This design was run with a modified .lib file in place of the original IHP SG13G2 PDK's. Gate delays, capacitances and power were changed (see the excerpt below), so these are not the results of the original IHP SG13G2. The PDK's .lef, .gds and wire RC files are unchanged.

`src/rtl/bip_control.sv`:
```
// -----------------------------------------------------------------------------
// bip_control
//   Instruction fetch/decode control unit for the 16-bit accumulator processor.
//   Fetches one instruction per FETCH/EXEC pair, decodes the 5-bit opcode and
//   drives the arithmetic unit op code, immediate operand, accumulator/operand
//   selects and the single-cycle data-memory/accumulator strobes. Owns the
//   program counter and the halt state.
//
//   Parameters:
//     PC_W    program counter width (wraps modulo 2^PC_W)
//     ADDR_W  data-memory address width, taken from instr[ADDR_W-1:0] (<= 11)
//
//   Ports:
//     i_clk          clock, rising edge
//     i_reset        synchronous reset, active-high
//     i_instr        instruction word: [15:11] opcode, [10:0] operand
//     i_instr_valid  i_instr valid this cycle
//     o_instr_req    fetch request (decode of the state register)
//     o_pc           current program counter
//     o_op           latched opcode to the arithmetic unit
//     o_imm          instr[10:0] sign-extended to 16 bits
//     o_addr         data-memory address
//     o_sel_acc      accumulator source: 0 data mem, 1 immediate, 2 ALU result
//     o_sel_data     ALU data operand: 0 data mem, 1 immediate
//     o_wr_acc       accumulator write enable (one EXEC cycle)
//     o_wr_ram       data-memory write enable (one EXEC cycle)
//     o_rd_ram       data-memory read enable (one EXEC cycle)
//     o_halted       high while halted
//
//   Build option:
//     BIP_ILLEGAL_TRAP_EN  when defined, undefined opcodes (01000-11111) halt
//                          the processor instead of executing as a NOP.
//
//   Handshake: an instruction is accepted on a rising edge where o_instr_req
//   and i_instr_valid are both high; i_instr_valid outside FETCH is ignored
//   and there is no back-pressure on the instruction source beyond o_instr_req.
// -----------------------------------------------------------------------------
module bip_control #(
    parameter int PC_W   = 11,
    parameter int ADDR_W = 11
) (
    input  logic              i_clk,
    input  logic              i_reset,
    input  logic [15:0]       i_instr,
    input  logic              i_instr_valid,
    output logic              o_instr_req,
    output logic [PC_W-1:0]   o_pc,
    output logic [4:0]        o_op,
    output logic [15:0]       o_imm,
    output logic [ADDR_W-1:0] o_addr,
    output logic [1:0]        o_sel_acc,
    output logic              o_sel_data,
    output logic              o_wr_acc,
    output logic              o_wr_ram,
    output logic              o_rd_ram,
    output logic              o_halted
);

    localparam logic [4:0] OP_HLT  = 5'b00000;
    localparam logic [4:0] OP_STO  = 5'b00001;
    localparam logic [4:0] OP_LD   = 5'b00010;
    localparam logic [4:0] OP_LDI  = 5'b00011;
    localparam logic [4:0] OP_ADD  = 5'b00100;
    localparam logic [4:0] OP_ADDI = 5'b00101;
    localparam logic [4:0] OP_SUB  = 5'b00110;
    localparam logic [4:0] OP_SUBI = 5'b00111;

    localparam logic [1:0] SEL_ACC_MEM = 2'd0;
    localparam logic [1:0] SEL_ACC_IMM = 2'd1;
    localparam logic [1:0] SEL_ACC_ALU = 2'd2;

    typedef enum logic [1:0] {
        ST_FETCH = 2'd0,
        ST_EXEC  = 2'd1,
        ST_HALT  = 2'd2
    } state_t;

    state_t state;
    state_t state_next;

    logic [PC_W-1:0]   pc_next;
    logic [4:0]        op_next;
    logic [15:0]       imm_next;
    logic [ADDR_W-1:0] addr_next;
    logic [1:0]        sel_acc_next;
    logic              sel_data_next;
    logic              wr_acc_next;
    logic              wr_ram_next;
    logic              rd_ram_next;
    logic              halted_next;
    logic              trap_exec;

    // Undefined opcodes occupy the whole upper range 01000-11111.
`ifdef BIP_ILLEGAL_TRAP_EN
    assign trap_exec = (o_op[4:3] != 2'b00);
`else
    assign trap_exec = 1'b0;
`endif

    // ---------------------------------------------------------------- state reg
    always_ff @(posedge i_clk) begin
        if (i_reset) begin
            state      <= ST_FETCH;
            o_pc       <= '0;
            o_op       <= '0;
            o_imm      <= '0;
            o_addr     <= '0;
            o_sel_acc  <= '0;
            o_sel_data <= 1'b0;
            o_wr_acc   <= 1'b0;
            o_wr_ram   <= 1'b0;
            o_rd_ram   <= 1'b0;
            o_halted   <= 1'b0;
        end else begin
            state      <= state_next;
            o_pc       <= pc_next;
            o_op       <= op_next;
            o_imm      <= imm_next;
            o_addr     <= addr_next;
            o_sel_acc  <= sel_acc_next;
            o_sel_data <= sel_data_next;
            o_wr_acc   <= wr_acc_next;
            o_wr_ram   <= wr_ram_next;
            o_rd_ram   <= rd_ram_next;
            o_halted   <= halted_next;
        end
    end

    // --------------------------------------------------------------- next state
    // o_op holds the opcode latched at fetch, so EXEC decides its successor
    // from it directly.
    always_comb begin
        state_next = state;
        case (state)
            ST_FETCH: if (i_instr_valid) state_next = ST_EXEC;
            ST_EXEC:  begin
                if (o_op == OP_HLT || trap_exec) state_next = ST_HALT;
                else                             state_next = ST_FETCH;
            end
            ST_HALT:  state_next = ST_HALT;
            default:  state_next = ST_FETCH;
        endcase
    end

    // ------------------------------------------------------------------ outputs
    // Operand fields and selects hold their last decoded value; the strobes
    // are only ever high for the single EXEC cycle after a fetch.
    always_comb begin
        pc_next       = o_pc;
        op_next       = o_op;
        imm_next      = o_imm;
        addr_next     = o_addr;
        sel_acc_next  = o_sel_acc;
        sel_data_next = o_sel_data;
        wr_acc_next   = 1'b0;
        wr_ram_next   = 1'b0;
        rd_ram_next   = 1'b0;
        halted_next   = (state_next == ST_HALT);

        if (state == ST_FETCH && i_instr_valid) begin
            op_next       = i_instr[15:11];
            imm_next      = {{5{i_instr[10]}}, i_instr[10:0]};
            addr_next     = i_instr[ADDR_W-1:0];
            sel_acc_next  = SEL_ACC_MEM;
            sel_data_next = 1'b0;
            case (i_instr[15:11])
                OP_STO: wr_ram_next = 1'b1;
                OP_LD: begin
                    wr_acc_next = 1'b1;
                    rd_ram_next = 1'b1;
                end
                OP_LDI: begin
                    sel_acc_next = SEL_ACC_IMM;
                    wr_acc_next  = 1'b1;
                end
                OP_ADD, OP_SUB: begin
                    sel_acc_next = SEL_ACC_ALU;
                    wr_acc_next  = 1'b1;
                    rd_ram_next  = 1'b1;
                end
                OP_ADDI, OP_SUBI: begin
                    sel_acc_next  = SEL_ACC_ALU;
                    sel_data_next = 1'b1;
                    wr_acc_next   = 1'b1;
                end
                default: ;  // HLT and undefined opcodes raise no strobes
            endcase
        end

        // PC advances only when EXEC returns to FETCH; a halt freezes it at
        // the address of the halting instruction.
        if (state == ST_EXEC && state_next == ST_FETCH)
            pc_next = o_pc + {{(PC_W-1){1'b0}}, 1'b1};
    end

    assign o_instr_req = (state == ST_FETCH);

endmodule
```
`config.mk`:
```
export PLATFORM = ihp-sg13g2
export DESIGN_NAME = bip_control
export DESIGN_NICKNAME = d
export VERILOG_FILES = /design/src/rtl/bip_control.sv
export SDC_FILE = /design/constraint.sdc
export NUM_CORES = 1
export LEC_CHECK = 0
export BUFFER_PORTS_ARGS = -buffer_cell sg13g2_buf_2
export CORE_MARGIN = 20
export CORE_UTILIZATION = 53
export DETAILED_ROUTE_END_ITERATION = 10
export LIB_FILES = /design/modified/sg13g2_stdcell_typ_1p20V_25C.lib
export PLACE_DENSITY = 0.92
export SETUP_SLACK_MARGIN = 0.1
export SYNTH_ARGS = -nofsm -noshare
export SYNTH_HDL_FRONTEND = slang
export SYNTH_SLANG_ARGS = --single-unit
```
`constraint.sdc`:
```
create_clock -name i_clk -period 2.1 [get_ports i_clk]
set_input_delay 0.315 -clock i_clk [delete_from_list [all_inputs] [get_ports i_clk]]
set_output_delay 0.315 -clock i_clk [all_outputs]
set_load 0.02 [all_outputs]
```
`ihp-sg13g2_excerpts/config.mk`:
```
# Some lines of ihp-sg13g2/config.mk
# The design's config.mk overrides what is set with ?=.
export DONT_USE_CELLS += \
sg13g2_lgcp_1 \
sg13g2_sighold \
sg13g2_slgcp_1 \
sg13g2_dfrbp_2
export IO_PLACER_V ?= Metal2
export IO_PLACER_H ?= Metal3
export MIN_ROUTING_LAYER    ?= Metal2
export MAX_ROUTING_LAYER    ?= Metal5
```
`ihp-sg13g2_excerpts/tech.lef`:
```
# Some lines of ihp-sg13g2/lef/sg13g2_tech.lef
LAYER Metal1
  TYPE ROUTING ;
  DIRECTION HORIZONTAL ;
  PITCH 0.42 ;
  WIDTH 0.16 ;
END Metal1
LAYER Metal2
  TYPE ROUTING ;
  DIRECTION VERTICAL ;
  PITCH 0.48 ;
  WIDTH 0.20 ;
END Metal2
LAYER Metal3
  TYPE ROUTING ;
  DIRECTION HORIZONTAL ;
  PITCH 0.42 ;
  WIDTH 0.20 ;
END Metal3
LAYER Metal4
  TYPE ROUTING ;
  DIRECTION VERTICAL ;
  PITCH 0.48 ;
  WIDTH 0.20 ;
END Metal4
LAYER Metal5
  TYPE ROUTING ;
  DIRECTION HORIZONTAL ;
  PITCH 0.42 ;
  WIDTH 0.20 ;
END Metal5
# Some lines of ihp-sg13g2/lef/sg13g2_stdcell.lef
SITE CoreSite
  CLASS CORE ;
  SIZE 0.48 BY 3.78 ;
END CoreSite
```
`ihp-sg13g2_excerpts/setRC.tcl`:
```
# Some lines of ihp-sg13g2/setRC.tcl
# kohm/um and pF/um, for estimates until the routed wires are extracted.
set_layer_rc -layer Metal2 -resistance 2.53519E-03 -capacitance 1.69121E-04
set_layer_rc -layer Metal3 -resistance 1.54329E-03 -capacitance 1.82832E-04
set_layer_rc -layer Metal4 -resistance 6.31424E-04 -capacitance 1.66454E-04
set_layer_rc -layer Metal5 -resistance 6.84051E-04 -capacitance 8.57431E-05
set_wire_rc -signal -resistance 2.07259E-03 -capacitance 1.73072E-04
set_wire_rc -clock -resistance 2.48603E-03 -capacitance 1.44812E-04
```
`ihp-sg13g2_excerpts/modified/cells.lib`:
```
/* modified .lib (not the original values) */
/* An excerpt, not the whole library; the values are the modified ones that the flow read. It holds,
   for a selection of cell families, the type with the most total area after synthesis (run 1). It
   also covers part of the worst setup path after layout (run 1). Some of that path's arcs have
   their delay table, with only the index points near the path's slews and loads. Of an arc's
   conditions, only those that set its delay on the path are kept. The other tables are samples, cut
   to their first index points. Other cells, attributes and tables are omitted. */
/* /design/modified/sg13g2_stdcell_typ_1p20V_25C.lib (modified) */
library (sg13g2_stdcell_typ_1p20V_25C) {
  delay_model : table_lookup;
  capacitive_load_unit (1,pf);
  leakage_power_unit : "1pW";
  time_unit : "1ns";
  voltage_unit : "1V";
  nom_voltage : 1.2;
  power_lut_template (POWER_7x7ds1) {
    variable_1 : input_transition_time;
    variable_2 : total_output_net_capacitance;
  }
  lu_table_template (TIMING_DELAY_7x7ds1) {
    variable_1 : input_net_transition;
    variable_2 : total_output_net_capacitance;
  }
  power_lut_template (passive_POWER_7x1ds1) {
    variable_1 : input_transition_time;
  }
  cell (sg13g2_a21oi_1) {
    area : 9.072;
    cell_leakage_power : 144.241;
    pin (Y) {
      direction : "output";
      function : "!((A1*A2)+B1)";
      timing () {
        related_pin : "A1";
        timing_sense : negative_unate;
        timing_type : combinational;
        cell_rise (TIMING_DELAY_7x7ds1) {
          index_1 ("0.0186, 0.0966");
          index_2 ("0.001, 0.0234");
          values ( \
            "0.0361209, 0.137601", \
            "0.0559388, 0.162595" \
          );
        }
      }
      internal_power () {
        related_pin : "B1";
        rise_power (POWER_7x7ds1) {
          index_1 ("0.0186, 0.0966");
          index_2 ("0.001, 0.0234");
          values ( \
            "0.00432137, 0.00518357", \
            "0.00420683, 0.00470402" \
          );
        }
      }
    }
    pin (A1) {
      direction : "input";
      capacitance : 0.00352629;
    }
    pin (A2) {
      direction : "input";
      capacitance : 0.0035679;
    }
    pin (B1) {
      direction : "input";
      capacitance : 0.0033676;
    }
  }
  cell (sg13g2_and4_1) {
    area : 14.5152;
    cell_leakage_power : 116.97;
    pin (X) {
      direction : "output";
      function : "(A*B*C*D)";
      timing () {
        related_pin : "A";
        timing_sense : positive_unate;
        timing_type : combinational;
        cell_rise (TIMING_DELAY_7x7ds1) {
          index_1 ("0.0186, 0.0966");
          index_2 ("0.001, 0.0234");
          values ( \
            "0.101267, 0.175018", \
            "0.128035, 0.202398" \
          );
        }
      }
    }
    pin (A) {
      direction : "input";
      capacitance : 0.00284372;
    }
    pin (B) {
      direction : "input";
      capacitance : 0.00299495;
    }
    pin (C) {
      direction : "input";
      capacitance : 0.00298943;
    }
    pin (D) {
      direction : "input";
      capacitance : 0.00299898;
    }
  }
  cell (sg13g2_buf_1) {
    area : 7.2576;
    cell_leakage_power : 111.42;
    pin (X) {
      direction : "output";
      function : "A";
      timing () {
        related_pin : "A";
        timing_sense : positive_unate;
        timing_type : combinational;
        cell_rise (TIMING_DELAY_7x7ds1) {
          index_1 ("0.0186, 0.0966, 0.174");
          index_2 ("0.001, 0.0234, 0.039");
          values ( \
            "0.0298205, 0.069189, 0.0953346", \
            "0.0497846, 0.0895368, 0.115725", \
            "0.0622728, 0.102467, 0.128606" \
          );
        }
      }
    }
    pin (A) {
      direction : "input";
      capacitance : 0.00301031;
    }
  }
  cell (sg13g2_dfrbpq_1) {
    area : 48.9888;
    cell_leakage_power : 326.73;
    pin (Q) {
      direction : "output";
      function : "IQ";
      timing () {
        related_pin : "CLK";
        timing_sense : non_unate;
        timing_type : rising_edge;
        cell_rise (TIMING_DELAY_7x7ds1) {
          index_1 ("0.0186, 0.0966");
          index_2 ("0.001, 0.0234, 0.039");
          values ( \
            "0.104729, 0.148443, 0.177464", \
            "0.129902, 0.174, 0.2031" \
          );
        }
      }
    }
    pin (CLK) {
      direction : "input";
      capacitance : 0.00274198;
      internal_power () {
        rise_power (passive_POWER_7x1ds1) {
          index_1 ("0.0186, 0.0966");
          values ( \
            "0.0198842, 0.0191889" \
          );
        }
      }
    }
    pin (D) {
      direction : "input";
      capacitance : 0.00140542;
    }
    pin (RESET_B) {
      direction : "input";
      capacitance : 0.00503579;
    }
    ff (IQ,IQN) {
      clear : "RESET_B'";
      clocked_on : "CLK";
      next_state : "D";
    }
  }
  cell (sg13g2_inv_1) {
    area : 5.4432;
    cell_leakage_power : 38.432;
    pin (Y) {
      direction : "output";
      function : "!(A)";
      timing () {
        related_pin : "A";
        timing_sense : negative_unate;
        timing_type : combinational;
        cell_rise (TIMING_DELAY_7x7ds1) {
          index_1 ("0.0186, 0.0966, 0.174");
          index_2 ("0.001, 0.0234, 0.039");
          values ( \
            "0.0146009, 0.0602768, 0.0909773", \
            "0.0282817, 0.0904391, 0.122363", \
            "0.0351161, 0.114331, 0.149978" \
          );
        }
      }
    }
    pin (A) {
      direction : "input";
      capacitance : 0.00355564;
    }
  }
  cell (sg13g2_mux2_1) {
    area : 18.144;
    cell_leakage_power : 243.876;
    pin (X) {
      direction : "output";
      function : "(!S*A0)+(S*A1)";
      timing () {
        related_pin : "S";
        timing_sense : negative_unate;
        timing_type : combinational;
        when : "(A0 * !A1)";
        cell_fall (TIMING_DELAY_7x7ds1) {
          index_1 ("0.0966, 0.174");
          index_2 ("0.001, 0.0234");
          values ( \
            "0.118674, 0.164218", \
            "0.133354, 0.178816" \
          );
        }
      }
    }
    pin (A0) {
      direction : "input";
      capacitance : 0.00250249;
    }
    pin (A1) {
      direction : "input";
      capacitance : 0.00259615;
    }
    pin (S) {
      direction : "input";
      capacitance : 0.00454528;
    }
  }
  cell (sg13g2_nand2_1) {
    area : 7.2576;
    cell_leakage_power : 65.8089;
    pin (Y) {
      direction : "output";
      function : "!(A*B)";
      internal_power () {
        related_pin : "B";
        rise_power (POWER_7x7ds1) {
          index_1 ("0.0186, 0.0966, 0.174");
          index_2 ("0.001, 0.0234");
          values ( \
            "0.00312658, 0.00336306", \
            "0.00288207, 0.00314487", \
            "0.00306854, 0.00304603" \
          );
        }
      }
    }
    pin (A) {
      direction : "input";
      capacitance : 0.0031168;
    }
    pin (B) {
      direction : "input";
      capacitance : 0.00321637;
    }
  }
  cell (sg13g2_nand3_1) {
    area : 9.072;
    pin (Y) {
      direction : "output";
      function : "!(A*B*C)";
      timing () {
        related_pin : "C";
        timing_sense : negative_unate;
        timing_type : combinational;
        cell_fall (TIMING_DELAY_7x7ds1) {
          index_1 ("0.0186, 0.0966");
          index_2 ("0.0234, 0.039, 0.0648");
          values ( \
            "0.177112, 0.262608, 0.404123", \
            "0.205862, 0.291816, 0.433439" \
          );
        }
      }
    }
    pin (A) {
      direction : "input";
      capacitance : 0.00311015;
    }
    pin (B) {
      direction : "input";
      capacitance : 0.00325025;
    }
    pin (C) {
      direction : "input";
      capacitance : 0.0032175;
    }
  }
  cell (sg13g2_nor2_1) {
    area : 7.2576;
    cell_leakage_power : 95.362;
    pin (Y) {
      direction : "output";
      function : "!(A+B)";
    }
    pin (A) {
      direction : "input";
      capacitance : 0.00328393;
    }
    pin (B) {
      direction : "input";
      capacitance : 0.00315258;
    }
  }
  cell (sg13g2_nor4_1) {
    area : 10.8864;
    pin (Y) {
      direction : "output";
      function : "!(A+B+C+D)";
      timing () {
        related_pin : "B";
        timing_sense : negative_unate;
        timing_type : combinational;
        cell_rise (TIMING_DELAY_7x7ds1) {
          index_1 ("0.174, 0.3294");
          index_2 ("0.001, 0.0234, 0.039");
          values ( \
            "0.145155, 0.403855, 0.57887", \
            "0.167614, 0.441947, 0.617795" \
          );
        }
      }
    }
    pin (A) {
      direction : "input";
      capacitance : 0.00322569;
    }
    pin (B) {
      direction : "input";
      capacitance : 0.00324324;
    }
    pin (C) {
      direction : "input";
      capacitance : 0.00321012;
    }
    pin (D) {
      direction : "input";
      capacitance : 0.0030592;
    }
  }
  cell (sg13g2_o21ai_1) {
    area : 9.072;
    cell_leakage_power : 143.103;
    pin (Y) {
      direction : "output";
      function : "!((A1+A2)*B1)";
      timing () {
        related_pin : "A1";
        timing_sense : negative_unate;
        timing_type : combinational;
        cell_rise (TIMING_DELAY_7x7ds1) {
          index_1 ("0.0186, 0.0966");
          index_2 ("0.001, 0.0234, 0.039");
          values ( \
            "0.0594889, 0.199028, 0.294576", \
            "0.08486, 0.227868, 0.323668" \
          );
        }
      }
    }
    pin (A1) {
      direction : "input";
      capacitance : 0.00330412;
    }
    pin (A2) {
      direction : "input";
      capacitance : 0.00327379;
    }
    pin (B1) {
      direction : "input";
      capacitance : 0.00314544;
    }
  }
  cell (sg13g2_or3_1) {
    area : 12.7008;
    cell_leakage_power : 141.431;
    pin (X) {
      direction : "output";
      function : "(A+B+C)";
      timing () {
        related_pin : "A";
        timing_sense : positive_unate;
        timing_type : combinational;
        cell_rise (TIMING_DELAY_7x7ds1) {
          index_1 ("0.0186, 0.0966, 0.174");
          index_2 ("0.001, 0.0234");
          values ( \
            "0.060683, 0.124265", \
            "0.0991155, 0.163068", \
            "0.125245, 0.190224" \
          );
        }
      }
    }
    pin (A) {
      direction : "input";
      capacitance : 0.00321685;
    }
    pin (B) {
      direction : "input";
      capacitance : 0.00313426;
    }
    pin (C) {
      direction : "input";
      capacitance : 0.00297982;
    }
  }
  cell (sg13g2_tiehi) {
    area : 7.2576;
    cell_leakage_power : 55.7435;
    pin (L_HI) {
      direction : "output";
      function : "1";
    }
  }
  cell (sg13g2_xnor2_1) {
    area : 14.5152;
    cell_leakage_power : 177.238;
    pin (Y) {
      direction : "output";
      function : "!(A^B)";
      timing () {
        related_pin : "A";
        timing_sense : non_unate;
        timing_type : combinational;
        cell_rise (TIMING_DELAY_7x7ds1) {
          index_1 ("0.0186, 0.0966, 0.174");
          index_2 ("0.001, 0.0234, 0.039");
          values ( \
            "0.0288299, 0.0987999, 0.146464", \
            "0.043427, 0.115849, 0.163706", \
            "0.052495, 0.130575, 0.178845" \
          );
        }
      }
    }
    pin (A) {
      direction : "input";
      capacitance : 0.00674615;
    }
    pin (B) {
      direction : "input";
      capacitance : 0.00610597;
    }
  }
}
```
Results with the modified .lib:
# The excerpt's cells in the synthesized netlist (run 1)
[synth_cells_by_type] lib_cell="dfrbpq_1" count=35 total_area_um2=1714.6
[synth_cells_by_type] lib_cell="nand2_1" count=40 total_area_um2=290.3
[synth_cells_by_type] lib_cell="a21oi_1" count=26 total_area_um2=235.9
[synth_cells_by_type] lib_cell="buf_1" count=25 total_area_um2=181.4
[synth_cells_by_type] lib_cell="or3_1" count=6 total_area_um2=76.2
[synth_cells_by_type] lib_cell="mux2_1" count=4 total_area_um2=72.6
[synth_cells_by_type] lib_cell="nor2_1" count=10 total_area_um2=72.6
[synth_cells_by_type] lib_cell="o21ai_1" count=8 total_area_um2=72.6
[synth_cells_by_type] lib_cell="nor4_1" count=4 total_area_um2=43.5
[synth_cells_by_type] lib_cell="inv_1" count=5 total_area_um2=27.2
[synth_cells_by_type] lib_cell="nand3_1" count=3 total_area_um2=27.2
[synth_cells_by_type] lib_cell="and4_1" count=1 total_area_um2=14.5
[synth_cells_by_type] lib_cell="xnor2_1" count=1 total_area_um2=14.5
[synth_cells_by_type] lib_cell="tiehi" count=1 total_area_um2=7.3
[synth_cells_by_type] lib_cell="other types (8)" count=15 total_area_um2=154.2
[synth_cells_by_type] lib_cell="all cells" count=184 total_area_um2=3004.6

# Cell delays on the worst setup path of the routed design (run 1)
# With extracted wires. A load is pins plus wire; the timer also models wire resistance, so a delay can differ from the table's value at that load.
[layout_launch] path_kind="flip-flop to flip-flop" launch_clk_at_ns=0.1263
[layout_path_arcs] lib_cell="dfrbpq_1" pins="CLK to Q" edges="rise to rise" wire_delay_in_ns=0.0000 input_slew_ns=0.0217 fanout=7 load_cap_pF=0.0317 arc_delay_ns=0.1647 out_arrival_ns=0.2910
[layout_path_arcs] lib_cell="and4_1" pins="A to X" edges="rise to rise" wire_delay_in_ns=0.0002 input_slew_ns=0.0897 fanout=2 load_cap_pF=0.0083 arc_delay_ns=0.1497 out_arrival_ns=0.4410
[layout_path_arcs] lib_cell="nand3_1" pins="C to Y" edges="rise to fall" wire_delay_in_ns=0.0001 input_slew_ns=0.0510 fanout=6 load_cap_pF=0.0270 arc_delay_ns=0.2087 out_arrival_ns=0.6497
[layout_path_arcs] lib_cell="nor4_1" pins="B to Y" edges="fall to rise" wire_delay_in_ns=0.0004 input_slew_ns=0.2190 fanout=1 load_cap_pF=0.0057 arc_delay_ns=0.2066 out_arrival_ns=0.8568
[layout_path_arcs] lib_cell="mux2_1" pins="S to X" edges="rise to fall" wire_delay_in_ns=0.0001 input_slew_ns=0.1565 fanout=1 load_cap_pF=0.0028 arc_delay_ns=0.1338 out_arrival_ns=0.9906
[layout_path_end] arrival_time_ns=0.9906 t_required_ns=2.1504 setup_slack_ns=1.1598

Results with the modified .lib:
==> impl_table.tex, run 1 <==
\begin{tabular}{lr}
\hline
Metric & Value \\
\hline
\multicolumn{2}{l}{\textbf{Cells and area}} \\
Area of all placed cells without fillers & 0.00394 mm² \\
Share of post-route cells with drive strength above 1 & 27.5\% \\
Final \#Nets & 303 \\
Diode insertion count for antenna repair & 0 \\
Commonest cells after routing, fill and taps aside & 69 x sg13g2\_buf\_2, 40 x sg13g2\_nand2\_1, 35 x sg13g2\_dfrbpq\_1, 35 x sg13g2\_tiehi, 26 x sg13g2\_a21oi\_1 \\
Area added between synthesis and finish & 31.2\% \\
Commonest non-fill, non-tap cell in the layout & sg13g2\_buf\_2 \\
Fillcell total & 249 \\
\multicolumn{2}{l}{\textbf{STA}} \\
Worst slew margin relative to its limit & 91.3\% \\
Total Neg Setup Slack & 0 ps \\
Number of max-slew violations in the final report & 0 \\
Fmax & 1060 MHz \\
Final setup violation count & 0 \\
Pins over their fanout limit & 0 \\
Fin crit share & 44.8\% \\
RSZ-0062 raised after global routing & false \\
Transition at the pin with the smallest max-transition slack & 219 ps \\
Post-layout min period & 940 ps \\
Final Hold Violating Endpoints & 0 \\
Skew final & 1.80 ps \\
\multicolumn{2}{l}{\textbf{Power}} \\
Share of power burned in registers & 76.7\% \\
Max VDD drop & 3310 µV \\
Internal power & 1.95 mW \\
Clock network fraction of design power & 16.1\% \\
Fraction of power spent switching nets & 12.1\% \\
Logic pwr share & 7.1\% \\
Net switching power of the design & 268 µW \\
Total power divided by cell area & 563 mW/mm² \\
LEAKAGE & 103 nW \\
\multicolumn{2}{l}{\textbf{Global route}} \\
Pin count of the biggest net entering global routing & 9 \\
Gr usage total & 6.92\% \\
Total gr overflow & 0 \\
Global-route wire length before repair & 10.1 mm \\
Initial antenna violation count & 0 \\
Number of global-route vias before repair & 1546 \\
\multicolumn{2}{l}{\textbf{Yosys}} \\
Cell taking the most area after synthesis & sg13g2\_dfrbpq\_1 \\
Biggest area contributors in the synthesized netlist & sg13g2\_dfrbpq\_1 57\%, sg13g2\_nand2\_1 9.7\%, sg13g2\_a21oi\_1 7.9\% \\
Instance count of the mapped netlist & 184 \\
Syn Std Cell Area & 0.00300 mm² \\
Average instance area after synthesis & 16.3 µm² \\
Flop and latch count out of synthesis & 35 \\
Yosys Warn Count & 1 \\
Share of synthesized area occupied by flip-flops and latches & 57.1\% \\
Synth unique cells & 22 \\
Share of the synthesized area in the top cell type & 57.1\% \\
\multicolumn{2}{l}{\textbf{Place}} \\
Routability congestion estimate & 0.554 \\
HPWL reported at the end of detailed placement & 5.19 mm \\
Count of port buffers added during placement & 69 \\
Area after detailed placement & 0.00377 mm² \\
\multicolumn{2}{l}{\textbf{Floorplan}} \\
Total die area & 0.0133 mm² \\
Die extent in y & 115 µm \\
Initial core utilization & 55.9\% \\
Die Width & 115 µm \\
Well-Tap Cells & 0 \\
I/O Pins & 70 \\
Standard-cell row count & 19 \\
Core Footprint & 0.00538 mm² \\
\multicolumn{2}{l}{\textbf{Min path}} \\
Hold worst-path end & o\_sel\_data \\
Hold Path Stages & 2 \\
Hold path start & o\_sel\_data \\
Worst min path class & reg -> reg \\
\multicolumn{2}{l}{\textbf{Clocking}} \\
Number of H-tree levels & 3 \\
Clock Sink Count & 35 \\
Clock transition at the registers of the reported paths & 20 ps \\
Clock insertion delay at the later pin of the skew report & 130 ps \\
Clk Tree Root Cell & sg13g2\_buf\_4 \\
Post-CTS Setup Repair Bufs & 0 \\
CTS hold repair buffers & 0 \\
Cts bufs inserted & 9 \\
CTS tree & built \\
Buffer depth of the longest clock path & 2 \\
Number of instances resized during post-cts repair & 0 \\
\multicolumn{2}{l}{\textbf{Worst setup path}} \\
Required arrival time at the worst endpoint & 2150 ps \\
CP cell instances & and4\_1, nand3\_1, nor4\_1, mux2\_1 \\
R2R Setup Slk & 1160 ps \\
CP max-delay cell & sg13g2\_nand3\_1 \\
CP peak stage delay & 210 ps \\
Crit-path max FO & 7 \\
Source of the worst register-to-register timing path & o\_pc[1] \\
Nature of the critical path startpoint & register \\
Arrival time of data at the critical path endpoint & 990 ps \\
Worst reg-to-reg path cell count & 4 \\
Worst r2r dst & o\_pc[10] \\
CP bufs+invs & 0 \\
Worst setup EP type & register \\
CP top delay family & simple AND/OR/NAND/NOR gates \\
Worst Setup Path Type & reg -> reg \\
\multicolumn{2}{l}{\textbf{Drt}} \\
Detailed-router iteration count before antenna repair & 4 \\
Wire length on Metal4 & 93 µm \\
Wire length per cell after detailed routing & 22.1 µm \\
DRC & 0 \\
Number of DRC markers after the initial detailed-route iteration & 82 \\
Drt total wl & 6.35 mm \\
Post-route Metal2 wirelength & 3.70 mm \\
Via density per instance & 5.03 \\
Residual antenna-violating net count after detailed routing & 0 \\
Total number of vias & 1444 \\
Top routing layer in use & Metal4 \\
Sum of Metal3 wire segment lengths after detailed routing & 2.55 mm \\
\multicolumn{2}{l}{\textbf{Outcome}} \\
Outcome & finished clean \\
\multicolumn{2}{l}{\textbf{Flow run}} \\
Max-capacitance violation count & 0 \\
\hline
\end{tabular}
==> worst min-delay path, stage by stage, from the launching register on <==
cell,delay (ps)
sg13g2_dfrbpq_1,120
sg13g2_nand2_1,30
sg13g2_a21oi_1,40
==> how the worst max path moves through the flow <==
stage,end,start,cells after the start,slack (ps)
after global routing,o_wr_ram,o_halted,5,1080
after detailed placement,o_pc[10],o_pc[2],4,1170
after floorplan,o_pc[10],o_pc[2],4,1220
after global placement,o_pc[10],o_pc[2],4,1230
after CTS,o_pc[10],o_pc[2],4,1160
final,o_pc[10],o_pc[1],4,1160
==> power by group through the flow <==
| stage | Combinational [mW] | Clock (mW) | Sequential, mW |
|---|---|---|---|
| 6_report | 0.158 | 0.358 | 1.70 |
| 5_1_grt | 0.173 | 0.398 | 1.70 |
| 4_1_cts | 0.158 | 0.366 | 1.70 |
| 3_5_place_dp | 0.158 | 0 | 1.71 |
| 3_3_place_gp | 0.154 | 0 | 1.71 |
| 2_1_floorplan | 0.0853 | 0 | 1.72 |
==> metrics by stage <==
stage / power (mW) / cells / utilization, % / hold WS [ps] / setup WS, ps
floorplan: 1.81 / 218 / - / 231 / 1220
global placement: 1.86 / 273 / 70.2 / 203 / 1230
detailed placement: 1.87 / 273 / 70.2 / 208 / 1170
CTS: 2.23 / 287 / 73.3 / 212 / 1160
global route: 2.27 / 287 / 73.3 / 226 / 1080
finish: 2.22 / 287 / 73.3 / 209 / 1160
==> cell families (layout without fill, tap and decap cells) <==
family	Yosys count	count (layout)	share of synthesized area (%)
flip-flops	35	35	57.1
AO/OA/AOI/OAI	34	34	10.3
other	1	35	0.242
XOR/XNOR	1	1	0.483
AND/OR/NAND/NOR	78	78	22.3
buffers and inverters	31	100	7.25
multiplexers	4	4	2.42
==> layout make-up <==
| class | instances | area [µm²] | share of cell area, % |
|---|---|---|---|
| clock buffer | 14 | 167 | 4.24 |
| tie | 35 | 254 | 6.45 |
| sequential | 35 | 1710 | 43.5 |
| timing repair buffer | 81 | 713 | 18.1 |
| multi-input combinational | 117 | 1070 | 27.0 |
| inverter | 5 | 27.2 | 0.691 |
==> metal layers <==
layer / up-vias / global-route usage (%)
Metal1: 794 / -
Metal2: 625 / 19.4
Metal3: 25 / 9.63
Metal4: 0 / 0
Metal5: - / 0
==> Yosys cell counts (all sizes together) <==
cell and number:
inv 5, nand3 3, and2 1, nor2 10
or3 7, mux2 4, tiehi 1, nor2b 5
nand3b 1, nor4 4, nand2 40, xnor2 1
and4 1, o21ai 8, or4 1, a21oi 26
buf 26, nor3 3, nand4 2, dfrbpq 35
==> state kept, by name, indices dropped and copies added (netlist names) <==
register,cells
o_rd_ram,1
state,1
o_sel_acc,2
o_halted,1
o_wr_acc,1
o_op,5
o_addr,11
o_pc,11
o_wr_ram,1
o_sel_data,1
(Power assumes the default switching activity.)
==> run 2: changes to the inputs <==
CORE_UTILIZATION = 49   (was 53)
PLACE_DENSITY = 0.86   (was 0.92)
clock period = 1 ns   (was 2.1 ns; I/O delays follow)
Results with the modified .lib:
==> impl_table.tex, run 2 (synthesized netlist as in run 1, its figures left out) <==
\begin{tabular}{lr}
\hline
Metric & Value \\
\hline
\multicolumn{2}{l}{\textbf{Flow run}} \\
Max-capacitance violation count & 0 \\
\multicolumn{2}{l}{\textbf{Drt}} \\
Detailed-router iteration count before antenna repair & 4 \\
Number of DRC markers after the initial detailed-route iteration & 71 \\
Wire length per cell after detailed routing & 20.8 µm \\
Drt total wl & 6.00 mm \\
DRC & 0 \\
Total number of vias & 1397 \\
Residual antenna-violating net count after detailed routing & 0 \\
Via density per instance & 4.83 \\
\multicolumn{2}{l}{\textbf{Min path}} \\
Hold Path Stages & 2 \\
Hold worst-path end & o\_rd\_ram \\
Hold path start & i\_instr[11] \\
Worst min path class & in -> reg \\
\multicolumn{2}{l}{\textbf{Clocking}} \\
Number of H-tree levels & 3 \\
Buffer depth of the longest clock path & 2 \\
Clock transition at the registers of the reported paths & 20 ps \\
Cts bufs inserted & 9 \\
Clk Tree Root Cell & sg13g2\_buf\_4 \\
Clock insertion delay at the later pin of the skew report & 130 ps \\
Post-CTS Setup Repair Bufs & 0 \\
CTS tree & built \\
Clock Sink Count & 35 \\
\multicolumn{2}{l}{\textbf{Cells and area}} \\
Diode insertion count for antenna repair & 0 \\
Commonest cells after routing, fill and taps aside & 71 x sg13g2\_buf\_2, 39 x sg13g2\_nand2\_1, 35 x sg13g2\_dfrbpq\_1, 35 x sg13g2\_tiehi, 26 x sg13g2\_a21oi\_1 \\
Share of post-route cells with drive strength above 1 & 28.4\% \\
Area of all placed cells without fillers & 0.00396 mm² \\
Fillcell total & 291 \\
Commonest non-fill, non-tap cell in the layout & sg13g2\_buf\_2 \\
Regs by FF count & o\_addr: 11 flops, o\_pc: 11 flops, o\_op: 5 flops \\
Final \#Nets & 305 \\
Area added between synthesis and finish & 31.9\% \\
\multicolumn{2}{l}{\textbf{Place}} \\
Routability congestion estimate & 0.549 \\
Count of port buffers added during placement & 69 \\
Worst setup slack after placement & 134 ps \\
HPWL reported at the end of detailed placement & 5.00 mm \\
Area after detailed placement & 0.00379 mm² \\
\multicolumn{2}{l}{\textbf{Power}} \\
Total power divided by cell area & 1180 mW/mm² \\
LEAKAGE & 132 nW \\
Max VDD drop & 8800 µV \\
\multicolumn{2}{l}{\textbf{Global route}} \\
Pin count of the biggest net entering global routing & 9 \\
Total gr overflow & 0 \\
Gr usage total & 6.15\% \\
Number of global-route vias before repair & 1420 \\
Initial antenna violation count & 0 \\
Global-route wire length before repair & 9.38 mm \\
\multicolumn{2}{l}{\textbf{Worst setup path}} \\
CP bufs+invs & 1 \\
Worst r2r dst & o\_pc[8] \\
CP max-delay cell & sg13g2\_dfrbpq\_1 \\
CP cell instances & and4\_1, nand3\_1, buf\_1, nor3\_1, mux2\_1 \\
Worst Setup Path Type & reg -> reg \\
CP peak stage delay & 160 ps \\
Crit-path max FO & 7 \\
Source of the worst register-to-register timing path & o\_pc[1] \\
Worst setup EP type & register \\
Worst reg-to-reg path cell count & 5 \\
Nature of the critical path startpoint & register \\
CP top delay family & simple AND/OR/NAND/NOR gates \\
Arrival time of data at the critical path endpoint & 890 ps \\
R2R Setup Slk & 160 ps \\
Required arrival time at the worst endpoint & 1050 ps \\
\multicolumn{2}{l}{\textbf{Floorplan}} \\
Die extent in y & 118 µm \\
I/O Pins & 70 \\
Initial core utilization & 51.1\% \\
Standard-cell row count & 20 \\
Total die area & 0.0140 mm² \\
Core Footprint & 0.00588 mm² \\
Well-Tap Cells & 0 \\
Die Width & 118 µm \\
\multicolumn{2}{l}{\textbf{Outcome}} \\
Outcome & finished clean \\
\multicolumn{2}{l}{\textbf{STA}} \\
Fmax & 1190 MHz \\
Transition at the pin with the smallest max-transition slack & 180 ps \\
Final Hold Violating Endpoints & 0 \\
Post-layout min period & 843 ps \\
Skew final & 3.95 ps \\
Number of max-slew violations in the final report & 0 \\
Fin crit share & 84.3\% \\
Final setup violation count & 0 \\
Worst slew margin relative to its limit & 92.8\% \\
Minimum setup slack in the final design & 157 ps \\
RSZ-0062 raised after global routing & true \\
Total Neg Setup Slack & 0 ps \\
Pins over their fanout limit & 0 \\
\hline
\end{tabular}
## run 2: repair_timing
| action | in CTS | in global routing |
|---|---|---|
| gates resized for setup | 0 | 3 |
| hold buffers | 0 | 0 |
| endpoints found under the hold margin | 0 | 0 |
| endpoints found under the setup margin | 0 | 6 |
## run 2: worst max path at each step
stage / from / endpoint / slack, ps / cells past startpoint
global placement: o_op[2] / o_pc[3] / 160 / 6
finish: o_pc[1] / o_pc[8] / 160 / 5
detailed placement: o_op[2] / o_pc[3] / 130 / 6
global route: o_pc[1] / o_pc[10] / 90 / 4
floorplan: o_pc[2] / o_pc[10] / 120 / 4
CTS: o_op[2] / o_pc[3] / 130 / 6
## run 2: cell type report
class / count / area [µm²] / share of cell area (%)
tie cells: 35 / 254 / 6.41
multi-input cells: 117 / 1070 / 27.0
flip-flops and latches: 35 / 1710 / 43.3
clock buffers: 14 / 167 / 4.21
repair buffers: 83 / 731 / 18.5
inverters: 5 / 27.2 / 0.687
## run 2: through the flow
stage | power [mW] | util [%] | hold WS [ps] | std cells
after floorplan | 3.80 | - | 190 | 218
after global placement | 3.92 | 64.4 | 203 | 275
after detailed placement | 3.93 | 64.4 | 207 | 275
after CTS | 4.68 | 67.3 | 124 | 289
after global routing | 4.77 | 67.4 | 127 | 289
final | 4.66 | 67.4 | 123 | 289
## run 2: routing by layer
layer   GRT usage (%)  wire length [µm]  up-vias
Metal5              0                 0        -
Metal4              0               148        0
Metal3           8.83              2460       21
Metal2           16.8              3400      580
Metal1              -                 -      796
## run 2: power by group
| part | switching (mW) | total, mW | internal (mW) |
|---|---|---|---|
| Combinational | 0.193 | 0.330 | 0.137 |
| Sequential | 0.0310 | 3.57 | 3.54 |
| Clock | 0.338 | 0.756 | 0.418 |
| Total | 0.562 | 4.66 | 4.10 |
